[src/rtl/bmp_ram_streamer_if.sv]
// rtl/bmp_ram_streamer_if.sv - RAM read port and byte-stream bundle for bmp_ram_streamer
//
// Purpose: groups the result-RAM read port and the outgoing byte stream.
// Signals:
//   RAM_ren    streamer -> RAM   read enable
//   RAM_addr   streamer -> RAM   read address
//   RAM_out    RAM -> streamer   read data, valid one cycle after RAM_ren
//   out_valid  streamer -> sink  out_data holds a valid byte
//   out_ready  sink -> streamer  byte accepted when out_valid && out_ready
//   out_data   streamer -> sink  streamed byte
//   out_last   streamer -> sink  final byte of the image
// Modports: master = streamer side, slave = RAM + sink side.

interface bmp_ram_streamer_if #(
  parameter int BYTE_WIDTH = 8,
  parameter int ADDR_WIDTH = 20
);
  logic                  RAM_ren;
  logic [ADDR_WIDTH-1:0] RAM_addr;
  logic [BYTE_WIDTH-1:0] RAM_out;
  logic                  out_valid;
  logic                  out_ready;
  logic [BYTE_WIDTH-1:0] out_data;
  logic                  out_last;

  modport master (
    output RAM_ren, RAM_addr,
    input  RAM_out,
    output out_valid, out_data, out_last,
    input  out_ready
  );

  modport slave (
    input  RAM_ren, RAM_addr,
    output RAM_out,
    input  out_valid, out_data, out_last,
    output out_ready
  );
endinterface

[src/rtl/bmp_ram_streamer.sv]
// rtl/bmp_ram_streamer.sv - streams a BMP image (header + pixels) out of the result RAM
//
// Purpose: reads addresses 0..TOTAL_SIZE-1 from the result RAM in order and emits
//   each byte on a valid/ready stream. A 2-entry prefetch FIFO hides the one-cycle
//   RAM read latency and absorbs sink backpressure.
// Ports:
//   clk        system clock, rising edge
//   rst        synchronous active-high reset
//   in_valid   start pulse, only sampled while idle
//   threshold  binarization level (only when BMP_BINARIZE_EN is defined)
//   done       one-cycle pulse after the final byte has been accepted
//   bus        bmp_ram_streamer_if.master: RAM read port + output byte stream
// Configuration macro: BMP_BINARIZE_EN - pixel bytes (address >= HEADER_SIZE) are
//   forced to all-ones / zero against threshold when they enter the FIFO.

module bmp_ram_streamer #(
  parameter int BYTE_WIDTH  = 8,
  parameter int ADDR_WIDTH  = 20,
  parameter int HEADER_SIZE = 54,
  parameter int TOTAL_SIZE  = 786486
) (
  input  logic                  clk,
  input  logic                  rst,
  input  logic                  in_valid,
`ifdef BMP_BINARIZE_EN
  input  logic [BYTE_WIDTH-1:0] threshold,
`endif
  output logic                  done,
  bmp_ram_streamer_if.master    bus
);

  localparam logic [ADDR_WIDTH-1:0] LAST_ADDR = ADDR_WIDTH'(TOTAL_SIZE - 1);

  typedef enum logic [1:0] {
    IDLE,
    FETCH,
    DRAIN,
    FINISH
  } state_t;

  state_t                state_q;
  state_t                state_nxt;
  logic [ADDR_WIDTH-1:0] addr_q;

  // Read issued last cycle; its data is on RAM_out this cycle.
  logic                  inflight_q;
  logic                  inflight_last_q;
`ifdef BMP_BINARIZE_EN
  logic                  inflight_hdr_q;
`endif

  logic [BYTE_WIDTH-1:0] fifo_data [2];
  logic                  fifo_last [2];
  logic                  rd_ptr_q;
  logic                  wr_ptr_q;
  logic [1:0]            count_q;

  logic                  ren;
  logic                  pop;
  logic                  push;
  logic [2:0]            occupancy;
  logic [BYTE_WIDTH-1:0] push_data;

  assign pop  = (count_q != 2'd0) && bus.out_ready;
  assign push = inflight_q;

  // Slots committed after this cycle: stored bytes plus the read in flight,
  // minus the byte leaving now. pop implies count_q >= 1, so no underflow.
  assign occupancy = {1'b0, count_q} + {2'b00, inflight_q} - {2'b00, pop};

`ifdef BMP_BINARIZE_EN
  always_comb begin
    push_data = bus.RAM_out;
    if (!inflight_hdr_q) begin
      push_data = (bus.RAM_out >= threshold) ? {BYTE_WIDTH{1'b1}} : {BYTE_WIDTH{1'b0}};
    end
  end
`else
  assign push_data = bus.RAM_out;
`endif

  always_comb begin
    state_nxt = state_q;
    ren       = 1'b0;
    done      = 1'b0;
    case (state_q)
      IDLE: begin
        if (in_valid) state_nxt = FETCH;
      end
      FETCH: begin
        ren = (occupancy < 3'd2);
        if (ren && (addr_q == LAST_ADDR)) state_nxt = DRAIN;
      end
      DRAIN: begin
        if (pop && fifo_last[rd_ptr_q]) state_nxt = FINISH;
      end
      FINISH: begin
        done      = 1'b1;
        state_nxt = IDLE;
      end
      default: state_nxt = IDLE;
    endcase
  end

  always_ff @(posedge clk) begin
    if (rst) begin
      state_q         <= IDLE;
      addr_q          <= '0;
      inflight_q      <= 1'b0;
      inflight_last_q <= 1'b0;
`ifdef BMP_BINARIZE_EN
      inflight_hdr_q  <= 1'b0;
`endif
      rd_ptr_q        <= 1'b0;
      wr_ptr_q        <= 1'b0;
      count_q         <= 2'd0;
      for (int i = 0; i < 2; i++) begin
        fifo_data[i] <= '0;
        fifo_last[i] <= 1'b0;
      end
    end else begin
      state_q    <= state_nxt;
      inflight_q <= ren;

      if (ren) begin
        inflight_last_q <= (addr_q == LAST_ADDR);
`ifdef BMP_BINARIZE_EN
        inflight_hdr_q  <= (addr_q < ADDR_WIDTH'(HEADER_SIZE));
`endif
        // Address parks on the last byte; it is rewound when the frame ends.
        if (addr_q != LAST_ADDR) addr_q <= addr_q + 1'b1;
      end else if (state_q == FINISH) begin
        addr_q <= '0;
      end

      if (push) begin
        fifo_data[wr_ptr_q] <= push_data;
        fifo_last[wr_ptr_q] <= inflight_last_q;
        wr_ptr_q            <= ~wr_ptr_q;
      end
      if (pop) rd_ptr_q <= ~rd_ptr_q;

      case ({push, pop})
        2'b10:   count_q <= count_q + 2'd1;
        2'b01:   count_q <= count_q - 2'd1;
        default: count_q <= count_q;
      endcase
    end
  end

  assign bus.RAM_ren   = ren;
  assign bus.RAM_addr  = addr_q;
  assign bus.out_valid = (count_q != 2'd0);
  assign bus.out_data  = fifo_data[rd_ptr_q];
  // The head slot keeps its tag after the frame drains, so qualify it.
  assign bus.out_last  = (count_q != 2'd0) && fifo_last[rd_ptr_q];

endmodule

[src/flat_wrapper.sv]
// flat-port wrapper written by rule: the top's interface ports become plain ports
module bmp_ram_streamer_flat 
#(
  parameter int BYTE_WIDTH  = 8,
  parameter int ADDR_WIDTH  = 20,
  parameter int HEADER_SIZE = 54,
  parameter int TOTAL_SIZE  = 786486
)
  (clk, rst, in_valid, done, bus_RAM_ren, bus_RAM_addr, bus_RAM_out, bus_out_valid, bus_out_data, bus_out_last, bus_out_ready);
  bmp_ram_streamer_if #(.BYTE_WIDTH(BYTE_WIDTH), .ADDR_WIDTH(ADDR_WIDTH)) bus_i ();
  input  logic clk;
  input  logic rst;
  input  logic in_valid;
  output logic done;
  output wire logic [$bits(bus_i.RAM_ren)-1:0] bus_RAM_ren;
  output wire logic [$bits(bus_i.RAM_addr)-1:0] bus_RAM_addr;
  input wire logic [$bits(bus_i.RAM_out)-1:0] bus_RAM_out;
  output wire logic [$bits(bus_i.out_valid)-1:0] bus_out_valid;
  output wire logic [$bits(bus_i.out_data)-1:0] bus_out_data;
  output wire logic [$bits(bus_i.out_last)-1:0] bus_out_last;
  input wire logic [$bits(bus_i.out_ready)-1:0] bus_out_ready;
  assign bus_RAM_ren = bus_i.RAM_ren;
  assign bus_RAM_addr = bus_i.RAM_addr;
  assign bus_i.RAM_out = bus_RAM_out;
  assign bus_out_valid = bus_i.out_valid;
  assign bus_out_data = bus_i.out_data;
  assign bus_out_last = bus_i.out_last;
  assign bus_i.out_ready = bus_out_ready;
  bmp_ram_streamer #(.BYTE_WIDTH(BYTE_WIDTH), .ADDR_WIDTH(ADDR_WIDTH), .HEADER_SIZE(HEADER_SIZE), .TOTAL_SIZE(TOTAL_SIZE)) u_core (.clk(clk), .rst(rst), .in_valid(in_valid), .done(done), .bus(bus_i));
endmodule
[config.mk]
export PLATFORM = asap7
export DESIGN_NAME = bmp_ram_streamer_flat
export DESIGN_NICKNAME = d
export VERILOG_FILES = /design/src/rtl/bmp_ram_streamer_if.sv /design/src/rtl/bmp_ram_streamer.sv /design/src/flat_wrapper.sv
export SDC_FILE = /design/constraint.sdc
export NUM_CORES = 1
export LEC_CHECK = 0
export BUFFER_PORTS_ARGS = -buffer_cell BUFx4_ASAP7_75t_R
export CAP_MARGIN = 20
export CORE_UTILIZATION = 50
export CORNER = BC
export CTS_BUF_LIST = BUFx16f_ASAP7_75t_R
export DETAILED_ROUTE_END_ITERATION = 6
export PLACE_DENSITY = 0.82
export SETUP_SLACK_MARGIN = 20.0
export SYNTH_ARGS = -nofsm -noshare
export SYNTH_HDL_FRONTEND = slang
export SYNTH_SLANG_ARGS = --single-unit
[constraint.sdc]
# times in ps, capacitances in fF
create_clock -name clk -period 204 [get_ports clk]
set_input_delay 20.4 -clock clk [delete_from_list [all_inputs] [get_ports clk]]
set_output_delay 20.4 -clock clk [all_outputs]
set_load 2 [all_outputs]
# [Word level (Yosys, flattened, before mapping)]
# Memories as Yosys holds them, arrays and structs flattened. A register that Yosys moved wholly into a read port is not among the register bits.
# Index checks and enable logic that the tools add are counted.
# W data, S select, Z words.
[word_totals] ff_bits=28 mem_bits_rw=18 inputBits=12 out_inout_bits=32 memories=2
[mem_list] name="u_core.fifo_data" depth=2 width=8 rd=1 rd_ports_with_merged_regs=1 write_ports=2 line="bmp_ram_streamer.sv:52" text="logic [BYTE_WIDTH-1:0] fifo_data [2];"
[mem_list] name="u_core.fifo_last" depth=2 width=1 rd=1 rd_ports_with_merged_regs=1 write_ports=2 line="bmp_ram_streamer.sv:53" text="logic fifo_last [2];"
[classes] n_addsub=5 magnitude_cmp=1 n_eq_ne=11 n_mux=25 bitwise=2 reduce_logical=12
[ops] op="$mux W20" n=3
[ops] op="$add A20 B1 Y20 const B" n=1
[ops] op="$eq A20 B20 Y1 const B" n=1
[ops] op="$ne A20 B20 Y1 const B" n=1
[ops] op="$mux W1" n=16
[ops] op="$mux W8" n=1
[ops] op="$pmux W2 S4" n=1
[ops] op="$reduce_or A8 Y1" n=1
[ops] op="$eq A2 B2 Y1 const B" n=3
[ops] op="$mux W2" n=3
[ops] op="$reduce_bool A2 Y1" n=3
[ops] op="$eq A2 B1 Y1 const B" n=2
[ops] op="$logic_and A1 B1 Y1" n=4
[ops] op="$ne A2 B1 Y1 const B" n=2
[ops] op="$ne A2 B2 Y1 const B" n=2
[ops] op="$pmux W2 S2" n=1
[ops] op="$add A2 B1 Y3" n=1
[ops] op="$lt A3 B2 Y1 const B" n=1
[ops] op="$reduce_and A3 Y1" n=1
[ops] op="$sub A3 B1 Y3" n=1
[ops] op="$add A2 B1 Y2 const B" n=1
[ops] op="$logic_not A2 Y1" n=1
[ops] op="$not A1 Y1" n=2
[ops] op="$reduce_and A2 Y1" n=1
[ops] op="other kinds (2)" n=2

# [Longest topological paths before layout]
# Gate-level depths: netlist (run 1).
[logic_depth] depth_word=7 mapped_depth=9 depth_no_buf=6

# [Worst setup path after synthesis (run 1)]
# No wires, ideal clock.
[synth_timing] path_kind="flip-flop to flip-flop" start="reg u_core.addr_q[4], in the netlist u_core.bus.RAM_addr[4]" end="reg u_core.addr_q[17], in the netlist u_core.bus.RAM_addr[17]" arrival_ps=211.8 t_required_ps=188.8 slack_ps=-23.1 path_stages_with_launch=9 period_less_slack_ps=227.1 path_cell_list="DFFHQNx1 > BUFx6f > OR4x1 > OR5x1 > OR4x1 > BUFx6f > BUFx6f > OAI21x1 > AND3x2"
[synth_via] elab_chain_len=3 elab_cells_between_ends=6 cone_classes="add/sub: 1; eq/ne: 2; mux: 2; reduce/logical: 1"
[synth_rtl] item="from (decl)" line="bmp_ram_streamer.sv:43" text="logic [ADDR_WIDTH-1:0] addr_q;"
[synth_rtl] item="from (signal assigned)" line="bmp_ram_streamer.sv:131" text="if (addr_q != LAST_ADDR) addr_q <= addr_q + 1'b1;"
[synth_rtl] item="$add A20 B1 Y20 or $ne A20 B20 Y1 (tied branches)" line="bmp_ram_streamer.sv:131"
[synth_rtl] item="$mux W20 or $ne A2 B2 Y1 (tied branches)"
[synth_rtl] item="$mux W20 or $reduce_and A2 Y1 (tied branches)"
# Several ways; a longest one is shown, not always the timed one. The select of a mux whose other input is x is not followed.
# A chain may end at the register's enable or synchronous reset.

# [Worst setup path in the final report (run 1)]
[layout_timing] start="reg u_core.count_q[0]" end="reg u_core.addr_q[17], in the netlist u_core.bus.RAM_addr[17]"
[layout_via] elab_chain_len=7 elab_cells_between_ends=10 cone_classes="add/sub: 2; order compare: 1; eq/ne: 1; mux: 2; reduce/logical: 4"
[layout_rtl] item="from (decl)" line="bmp_ram_streamer.sv:56" text="logic [1:0] count_q;"
[layout_rtl] item="from (signal assigned)" line="bmp_ram_streamer.sv:144" text="2'b10: count_q <= count_q + 2'd1;"
[layout_rtl] item="from (signal assigned)" line="bmp_ram_streamer.sv:145" text="2'b01: count_q <= count_q - 2'd1;"
[layout_rtl] item="from (signal assigned)" line="bmp_ram_streamer.sv:146" text="default: count_q <= count_q;"
[layout_rtl] item="parallel branches: the longest is 2 deep, another holds $add A2 B1 Y3"
[layout_rtl] item="$sub A3 B1 Y3 *" line="bmp_ram_streamer.sv:69" text="assign occupancy = {1'b0, count_q} + {2'b00, inflight_q} - {2'b00, pop};"
[layout_rtl] item="$lt A3 B2 Y1 *" line="bmp_ram_streamer.sv:91" text="ren = (occupancy < 3'd2);"
[layout_rtl] item="$mux W1 *" line="bmp_ram_streamer.sv:86" text="case (state_q)"
[layout_rtl] item="$ne A2 B2 Y1 (no line) or $reduce_bool A2 Y1 (tied branches)"
[layout_rtl] item="$reduce_and A2 Y1 (no line)"
# Every way passes the cells marked *.

==> key figures, run 1 <==
Outcome
  – Status: finished, final reports clean

Setup path
  – CP top delay family: simple AND/OR/NAND/NOR gates
  – Worst path cell trace: OA21x2, AOI21x1, AO21x2, OR4x2, BUFx6f, OAI21x1, AND3x2
  – WP buf/inv: 1
  – Max stage delay cell, worst path: OR4x2
  – Reg-to-reg setup timing slack: 5 ps
  – Max FO, Critical Path: 7
  – CP Class: register to register
  – R2R depth: 7
  – Req. time, crit path: 227 ps
  – Levels on crit path: 7
  – Critical Path AT: between 200 and 250 ps
  – Startpoint types: register
  – Worst setup EP type: register
  – Slowest cell delay on critical path: 43 ps

Timing
  – Fin. max-slew vios: 0
  – Final hold violation count: 0
  – Unrepaired setup endpoints after global routing: yes
  – Post-layout min period: between 150 and 200 ps
  – Hold slack: between 5 and 6 ps
  – Max Freq: roughly 5000 MHz
  – Worst Skew: approximately 2.2 ps
  – Ratio of final minimum period to clock period: 0.977
  – Slew Limit Headroom: 0.847
  – Final setup TNS: 0 ps
  – Least-Margin Pin Slew: between 40 and 50 ps
  – Final Setup Violations: 0

Cells and area
  – Ratio of cells with drive above 1 in the final layout: 0.427
  – Utilization after layout: 0.698
  – Final #Nets: between 300 and 400
  – Synthesis-to-layout area growth: 33.9%
  – N_diodes: 0
  – Filler-free cell count of the finished design: ~400

Power and ir drop
  – Pwr Density: about 18000 nW/um^2
  – P_leak: approximately 33 nW
  – VDD IR max: 7.42 mV
  – Final Power: roughly 800 uW

Routing
  – Routed length on M3: 311 microns
  – Highest routed layer: M5
  – Routed WL: ~620 microns
  – Avg WL per Cell: roughly 1.5 microns
  – DRT iter0 DRCs: 45
  – Via count: roughly 2600
  – M2 WL: around 230 microns
  – M4 wire length: 55 microns
  – Final antenna-violating net count: 0
  – DRC: 0
  – Drt pass-1 iters: 4
  – Detail-routed via count per cell: between 6 and 7

Die
  – I/O pin count: 44
  – Initial core utilization: 0.521
  – Die area: approximately 100 sq um
  – Row cnt: 29
  – Die Width: a little over 10 microns
  – Core box area: approximately 63 sq um
  – Die Y: about 10 microns

Synthesis
  – Synth Cell Area: around 33 sq um
  – Register area share after synthesis: 0.415
  – Number of synthesized register bits: between 40 and 50
  – Netlist cell types: 30
  – Syn avg cell area: between 0.1 and 0.15 sq um
  – Ys Warns: 1
  – Net count after synthesis: about 280
  – Syn Inst Count: 263

CTS
  – H-tree levels: 2
  – Clk Latency, worst-skew pair: 32 ps
  – Clock buffer depth: 2
  – CTS root buf: BUFx16f
  – Clock-pin slew on the worst setup and hold paths: between 8 and 9 ps
  – CTS sink cnt: 47
  – Num CTS Buffers: 5
  – Hold-fix buffers, CTS: 0
  – Clock tree from TritonCTS: built

Place
  – Total placed cells including tap cells: just under 400
  – DP HPWL: approximately 470 microns
  – Port Buffers: 43
  – Placer congestion estimate: just over 0.5

Global routing
  – First-pass GRT wire length: ~1100 microns
  – All-Layer GR Usage: 0.0793
  – Vias in the first global route: around 2400
  – Largest net degree at the start of global routing: 19
  – Total congestion overflow: 0

Min path
  – Hold WC Path Type: input port to register
  – WHS Path Cells: 2

Run
  – Max cap viols: 0
[synthesized netlist by cell type]
library cell / instances / area share
AND2x2: 7 / 0.019
AND3x1: 19 / 0.050
AND3x2: 1 / 0.0031
AND4x1: 4 / 0.012
AND5x1: 3 / 0.011
AND5x2: 1 / 0.0088
AO21x1: 13 / 0.034
AO22x1: 9 / 0.036
AO32x1: 2 / 0.0071
AOI211x1: 2 / 0.011
AOI21x1: 5 / 0.018
BUFx2: 11 / 0.024
BUFx6f: 3 / 0.013
DFFHQNx1: 47 / 0.41
INVx1: 51 / 0.068
NAND2x1: 14 / 0.037
NOR2x1: 4 / 0.011
NOR3x1: 1 / 0.0049
OA211x2: 10 / 0.035
OA21x2: 13 / 0.040
OAI21x1: 12 / 0.042
OR2x2: 4 / 0.011
OR2x4: 1 / 0.0035
OR3x1: 10 / 0.026
OR3x2: 1 / 0.0031
OR4x1: 6 / 0.019
OR4x2: 1 / 0.0035
OR5x1: 3 / 0.011
XNOR2x2: 4 / 0.019
XOR2x2: 1 / 0.0049
[registers in the layout, summed over array words and instances, names as in the netlist, named ones only]
name	count
u_core.bus.RAM_addr	20
u_core.count_q	2
u_core.fifo_data	16
u_core.fifo_last	2
u_core.inflight_last_q	1
u_core.inflight_q	1
u_core.rd_ptr_q	1
u_core.state_q	2
u_core.wr_ptr_q	1
[power by group]
part	total, mW	switching [mW]	internal, mW
registers	0.367	0.00554	0.361
clock network	0.366	0.137	0.229
logic	0.0801	0.0365	0.0436
total	0.812	0.179	0.633
[area by class of cell]
cell class	count	area, sq um
clock buffer	5	1.60
clock inverter	3	0.190
fill	305	19.2
inverter	51	2.23
multi-input combinational	151	16.2
sequential	47	13.7
tap	58	1.69
timing repair buffer	90	8.66
[layer usage]
metal / global-route usage / up-vias
M1: - / 1055
M2: 0.169 / 1344
M3: 0.165 / 126
M4: 0.0276 / 26
M5: 0.0228 / 0
M6: 0 / 0
M7: 0 / -
[path summary, 6_finish.rpt]
check	from	endpoint
worst max register to register	u_core.count_q[0]	u_core.bus.RAM_addr[17]
worst min-delay path	rst	u_core.state_q[1]
worst max-delay path	u_core.count_q[0]	u_core.bus.RAM_addr[17]
worst min register to register	u_core.inflight_last_q	u_core.inflight_last_q
[metrics by stage]
step                      instance area [sq um]  setup WS, ps
after floorplan                            33.2         -13.7
after global placement                     41.3         -3.71
after detailed placement                   41.3         -6.85
after CTS                                  44.0          5.63
after global routing                       44.3          1.90
final                                      44.3          4.69
[kinds of logic (layout without fill, tap and decap cells)]
kind of cell           after synthesis  after routing  share of synthesized area
flip-flops                          47             47                      0.415
buffers and inverters               65            149                      0.105
AO/OA/AOI/OAI                       66             66                      0.223
AND/OR/NAND/NOR                     80             80                      0.233
XOR/XNOR                             5              5                     0.0243
[layout by cell type (no fill, tap or decap), types with 4 or more instances in the layout]
master	netlist	final
DFFHQNx1	47	47
AND4x1	4	4
BUFx16f	0	5
AOI21x1	5	5
XNOR2x2	4	4
NAND2x1	14	14
AO22x1	9	9
INVx1	51	51
OA21x2	13	13
OR4x1	6	5
OA211x2	10	10
AND3x1	19	19
OR3x1	10	8
AO21x1	13	12
OAI21x1	12	12
AND2x2	7	6
OR2x2	4	4
BUFx3	0	43
BUFx4	0	43
[what timing repair did]
action / CTS / global route
pin swaps: 22 / 13
gates resized for setup: 5 / 1
endpoints found under the setup margin: 22 / 22
setup buffers: 7 / 1
cloned: 1 / 0
Note: power is estimated with default switching activity, not from simulation.
==> run 2, diff against run 1 <==
- CAP_MARGIN: 20 -> unset
- CELL_PAD_IN_SITES_DETAIL_PLACEMENT: unset -> 0
- CELL_PAD_IN_SITES_GLOBAL_PLACEMENT: unset -> 1
- CORE_UTILIZATION: 50 -> 40
- PLACE_DENSITY: 0.82 -> 0.84
- SLEW_MARGIN: unset -> 10
==> run 2 against run 1 <==
  * Critical path type unchanged
  * Global-route usage decreased by 1.4 points
  * Largest cell class unchanged
  * Utilization decreased by 14 points
  * Sequential share of layout area decreased by 0.27 points
  * Highest routed layer unchanged
  * Wire length increased by 2.9%
==> key figures, run 2 (synthesized netlist as in run 1, its figures left out) <==
Setup path
  – Req. time, crit path: 233 ps (+7 ps)
  – CP Class: register to register
  – Crit. Startpoint: u_core.bus.RAM_addr[1]
  – Critical Path AT: 230 ps (+8 ps)
  – Startpoint types: register
  – Worst R2R Start: u_core.bus.RAM_addr[1]
  – Worst setup EP type: register
  – Max FO, Critical Path: 13 (+6)

Place
  – DP HPWL: 476 microns (+1.8%)
  – Placer congestion estimate: 0.538 (+6.8%)
  – Port Buffers: 43 (unchanged)
  – Total placed cells including tap cells: 393 (+1.3%)

Routing
  – DRT iter0 DRCs: 57 (+27%)
  – DRC: 0 (unchanged)
  – Via count: 2504 (-1.8%)
  – Routed WL: 639 microns (+2.9%)
  – M4 wire length: 53 microns (-3.6%)
  – Final antenna-violating net count: 0 (unchanged)
  – Avg WL per Cell: 1.55 microns (+1.4%)
  – Detail-routed via count per cell: 6.09 (-3.3%)
  – Drt pass-1 iters: 4 (unchanged)
  – Routed length on M3: 313 microns (+0.64%)
  – M2 WL: 253 microns (+9.5%)

Timing
  – Final hold violation count: 0 (unchanged)
  – Slew Limit Headroom: 0.845 (-0.00190)
  – Ratio of final minimum period to clock period: 0.981 (+0.00422)
  – Unrepaired setup endpoints after global routing: yes
  – Fin. max-slew vios: 0 (unchanged)
  – Post-layout min period: 200 ps (+0.861 ps)
  – Least-Margin Pin Slew: 49.6 ps (+0.608 ps)
  – Final Setup Violations: 0 (unchanged)
  – Max Freq: 5000 MHz (-0.43%)
  – Worst Skew: 3.18 ps (+0.974 ps)

CTS
  – Clock-pin slew on the worst setup and hold paths: 11 ps (+2 ps)
  – Num CTS Buffers: 5 (unchanged)
  – CTS sink cnt: 47 (unchanged)
  – Hold-fix buffers, CTS: 0 (unchanged)
  – Clock buffer depth: 2 (unchanged)
  – CTS root buf: BUFx16f
  – H-tree levels: 2 (unchanged)
  – Clk Latency, worst-skew pair: 33 ps (about the same)
  – Clock tree from TritonCTS: built

Cells and area
  – Synthesis-to-layout area growth: 35.1%
  – Commonest non-fill, non-tap cell in the layout: INVx1
  – Reg area: 13.7 sq um (unchanged)
  – N_diodes: 0 (unchanged)
  – Utilization after layout: 0.556 (-0.142)
  – Ratio of cells with drive above 1 in the final layout: 0.420 (-0.00622)
  – FILL cells: 441 (+45%)
  – Filler-free cell count of the finished design: 411 (+1.5%)
  – Final #Nets: 356 (-0.56%)
  – Most frequent cells in the layout: INVx1, DFFHQNx1, BUFx4, BUFx3, AND3x1
  – Area taken by multi-input logic gates: 16.2 sq um (about the same)
  – Max FFs per register: 20 (unchanged)

Global routing
  – First-pass GRT wire length: 1070 microns (+1.3%)
  – Largest net degree at the start of global routing: 19 (unchanged)
  – Vias in the first global route: 2439 (+0.58%)
  – All-Layer GR Usage: 0.0655 (-0.0138)
  – Total congestion overflow: 0 (unchanged)

Die
  – Die area: 123 sq um (+20%)
  – I/O pin count: 44 (unchanged)
  – Die Y: 11.1 microns (+9.5%)
  – Row cnt: 33 (+14%)
  – Core box area: 80.4 sq um (+27%)
  – Initial core utilization: 0.411 (-0.110)
  – Die Width: 11.1 microns (+9.5%)

Power and ir drop
  – VDD IR max: 7.50 mV (+1.2%)
  – P_leak: 33.2 nW (+0.38%)
  – Pwr Density: 19400 nW/um^2 (+5.4%)

Outcome
  – Status: finished, final reports clean

Min path
  – Worst Hold Launch: rst
  – Hold WC Path Type: input port to register

Run
  – Max cap viols: 0 (unchanged)
==> run 2: layout make-up <==
type                       count  share of cell area
tap                           66              0.0431
clock inverter                 2             0.00327
multi-input combinational    151               0.362
timing repair buffer          88               0.192
sequential                    47               0.307
clock buffer                   6              0.0431
inverter                      51              0.0500
==> run 2: routing by layer <==
| layer | share of wire | track usage |
|---|---|---|
| M7 | 0 | 0 |
| M6 | 0 | 0 |
| M5 | 0.030 | 0.0181 |
| M4 | 0.083 | 0.0250 |
| M3 | 0.49 | 0.133 |
| M2 | 0.40 | 0.142 |
==> run 2: through the flow <==
step | area (sq um) | hold WS (ps) | power [mW] | worst slack (ps) | TNS (ps)
global route | 44.6 | 3.37 | 0.882 | 0.501 | 0
floorplan | 33.2 | 23.0 | 0.426 | -13.7 | -90.7
global placement | 41.3 | 37.6 | 0.452 | -2.68 | -12.4
detailed placement | 41.3 | 37.8 | 0.453 | -3.77 | -27.6
finish | 44.6 | 4.43 | 0.864 | 3.83 | 0
CTS | 44.5 | 4.18 | 0.867 | 5.85 | 0
==> run 2: final timing paths <==
kind / end / slack (ps) / depth (start not counted)
worst max-delay path: u_core.bus.RAM_addr[13] / 4 / 7
worst min-delay path: u_core.state_q[1] / 4 / 2
worst max register to register: u_core.bus.RAM_addr[13] / 4 / 7
worst min register to register: u_core.inflight_last_q / 42 / 1
==> run 2: critical path: stages (launching register included) <==
cell and delay (ps):
DFFHQNx1 39, AND4x1 23, AND5x1 33, AND5x2 27
OR4x1 19, BUFx6f 20, OAI21x1 8, OA211x2 25
==> run 2: power by group <==
group	total, mW	internal (mW)	switching (mW)
combinational	0.0801	0.0437	0.0363
sequential	0.366	0.360	0.00604
clock	0.418	0.272	0.146
==> run 2: repair_timing <==
action | in CTS | in global routing
gates resized for setup | 5 | 0
pin swaps | 13 | 7
setup buffers | 8 | 2
endpoints found under the setup margin | 22 | 22
==> run 3, diff against run 2 <==
- CORE_UTILIZATION: 40 -> 47
- GPL_TIMING_DRIVEN: unset -> 0
- PLACE_DENSITY: 0.84 -> 0.92
- SETUP_SLACK_MARGIN: 20.0 -> unset
- clock period: 204 -> 240 ps (I/O delays scaled with it)
==> run 3 against run 2 <==
  * Maximum frequency decreased by 14%
  * Power decreased by 16%
  * Final cell count decreased by 9.5%
  * Sequential power decreased by 14%
  * Sequential share of layout area increased by 2.7 points
  * Largest cell class unchanged
  * Largest power group unchanged
==> key figures, run 3 (synthesized netlist as in run 1, its figures left out) <==
Outcome
  – Status: finished, final reports clean

Timing
  – Final hold violation count: 0 (unchanged)
  – Post-layout min period: 232 ps (+31.6 ps)
  – Final setup TNS: 0 ps (unchanged)
  – Unrepaired setup endpoints after global routing: no
  – Ratio of final minimum period to clock period: 0.966 (-0.0155)
  – Worst setup margin: 8.21 ps (+4.39 ps)
  – Least-Margin Pin Slew: 49.7 ps (+0.121 ps)
  – Final Setup Violations: 0 (unchanged)
  – Worst Skew: 2.98 ps (-0.197 ps)
  – Slew Limit Headroom: 0.845 (about the same)
  – Fin. max-slew vios: 0 (unchanged)
  – Max Freq: 4310 MHz (-14%)

CTS
  – Hold-fix buffers, CTS: 0 (unchanged)
  – Num CTS Buffers: 5 (unchanged)
  – Clk Latency, worst-skew pair: 33 ps (about the same)
  – Clock buffer depth: 2 (unchanged)
  – Clock-pin slew on the worst setup and hold paths: 10 ps (-2 ps)
  – Setup bufs post-CTS: 0 (-8)
  – CTS sink cnt: 47 (unchanged)
  – PostCTS Resize Cnt: 0 (-5)
  – CTS root buf: BUFx16f
  – Clock tree from TritonCTS: built
  – H-tree levels: 2 (unchanged)

Run
  – Max cap viols: 0 (unchanged)

Routing
  – M2 WL: 237 microns (-6.3%)
  – Routed WL: 587 microns (-8.1%)
  – Detail-routed via count per cell: 6.40 (+5.0%)
  – DRT iter0 DRCs: 108 (+89%)
  – Final antenna-violating net count: 0 (unchanged)
  – Via count: 2380 (-5.0%)
  – M4 wire length: 46 microns (-13%)
  – Avg WL per Cell: 1.58 microns (+1.5%)
  – Drt pass-1 iters: 3 (-1)
  – Highest routed layer: M5
  – Routed length on M3: 283 microns (-9.6%)
  – DRC: 0 (unchanged)

Setup path
  – Req. time, crit path: 269 ps (+36 ps)
  – Critical Path AT: 261 ps (+31 ps)
  – Worst R2R Start: u_core.bus.RAM_addr[3]
  – Max FO, Critical Path: 10 (-3)
  – Slowest cell delay on critical path: 49 ps (+10 ps)
  – CP Class: register to register
  – Crit path to: u_core.bus.RAM_addr[12]
  – Reg-to-reg setup timing slack: 8 ps (+4 ps)
  – Worst setup EP type: register
  – Crit. Startpoint: u_core.bus.RAM_addr[3]
  – Max stage delay cell, worst path: DFFHQNx1
  – R2R Path End: u_core.bus.RAM_addr[12]
  – Worst path cell trace: AND4x1, AND5x1, AND5x2, OR4x1, BUFx6f, BUFx6f, OAI21x1, OA211x2
  – Startpoint types: register
  – R2R depth: 8 (+1)
  – CP dominant cell by count: BUFx6f

Cells and area
  – Most frequent cells in the layout: INVx1, DFFHQNx1, BUFx4, AND3x1, NAND2x1
  – Area taken by multi-input logic gates: 15.9 sq um (-1.8%)
  – Synthesis-to-layout area growth: 24.2%
  – FILL cells: 376 (-15%)
  – Commonest non-fill, non-tap cell in the layout: INVx1
  – Utilization after layout: 0.609 (+0.0537)
  – N_diodes: 0 (unchanged)
  – Final #Nets: 323 (-9.3%)
  – Ratio of cells with drive above 1 in the final layout: 0.343 (-0.0773)
  – Max FFs per register: 20 (unchanged)
  – Reg area: 13.7 sq um (unchanged)

Die
  – Die Y: 10.4 microns (-6.3%)
  – Core box area: 67.4 sq um (-16%)
  – I/O pin count: 44 (unchanged)
  – Die Width: 10.4 microns (-6.3%)
  – Initial core utilization: 0.490 (+0.0793)
  – Die area: 108 sq um (-12%)
  – Row cnt: 30 (-9.1%)

Place
  – DP HPWL: 438 microns (-7.9%)
  – Placer congestion estimate: 0.518 (-3.8%)
  – Pre-CTS setup slack: 4.33 ps (+8.09 ps)
  – Port Buffers: 41 (-4.7%)

Min path
  – Hold WC Path Type: input port to register

Power and ir drop
  – Cell Int Power: 571 uW (-16%)
  – Sequential share of power: 0.430 (+0.006)
  – P_leak: 27.4 nW (-17%)
  – Pwr Density: 17800 nW/um^2 (-8.3%)
  – Clock power share: 0.486 (+0.003)
  – VDD IR max: 6.73 mV (-10%)
  – Psw: 158 uW (-16%)
  – Sw frac: 0.217 (-0.000775)
  – Combinational share of power: 0.084 (-0.009)

Global routing
  – Total congestion overflow: 0 (unchanged)
  – Largest net degree at the start of global routing: 16 (-3)
  – All-Layer GR Usage: 0.0703 (+0.00483)
  – First-pass GRT wire length: 1000 microns (-5.7%)
  – Vias in the first global route: 2278 (-6.6%)
[run 3: changes by cell type in the layout (fill, tap and decap cells not counted), sizes merged]
cell	previous run	this run
BUF	94	61
[run 3: critical path: cells and delay by family (launching register included)]
family,cells,cell delay [ps]
and+or+nand+nor,4,111
buffers and inverters,2,32
DFF,1,49
AOI/OAI and AO/OA,2,34
[run 3: power by group through the flow]
| stage | Clock (mW) | Combinational (mW) | Sequential [mW] |
|---|---|---|---|
| floorplan | 0 | 0.0415 | 0.320 |
| global placement | 0 | 0.0613 | 0.321 |
| global route | 0.365 | 0.0644 | 0.313 |
| CTS | 0.356 | 0.0618 | 0.314 |
| finish | 0.355 | 0.0612 | 0.313 |
| detailed placement | 0 | 0.0616 | 0.321 |
[run 3: worst min-delay path by stage]
stage	slack, ps	cells past startpoint	end	startpoint
floorplan	27	1	u_core.fifo_data[0][0]	bus_RAM_out[0]
global placement	40	1	u_core.inflight_last_q	u_core.inflight_last_q
global route	7	2	u_core.inflight_last_q	rst
detailed placement	40	1	u_core.inflight_last_q	u_core.inflight_last_q
CTS	7	2	u_core.inflight_last_q	rst
finish	7	2	u_core.inflight_last_q	rst
[run 3: layer usage]
layer,up-vias,track usage
M7,-,0
M2,1254,0.155
M3,116,0.140
M1,985,-
M6,0,0
M5,0,0.0221
M4,25,0.0253
[run 3: cell type report]
type	count	area share
buffer	14	0.0302
inverter	51	0.0544
clock buffer	6	0.0469
tap	60	0.0426
clock inverter	2	0.00355
sequential	47	0.334
timing repair buffer	41	0.102
multi-input combinational	151	0.386
[run 3: metrics by stage]
stage               total power [mW]  instance area [sq um]  hold slack (ps)  cells
floorplan                      0.362                   33.0             26.6    263
global route                   0.742                   41.0             6.74    372
CTS                            0.732                   41.0             7.07    372
finish                         0.729                   41.0             7.38    372
global placement               0.382                   39.0             40.4    364
detailed placement             0.383                   39.0             40.1    364
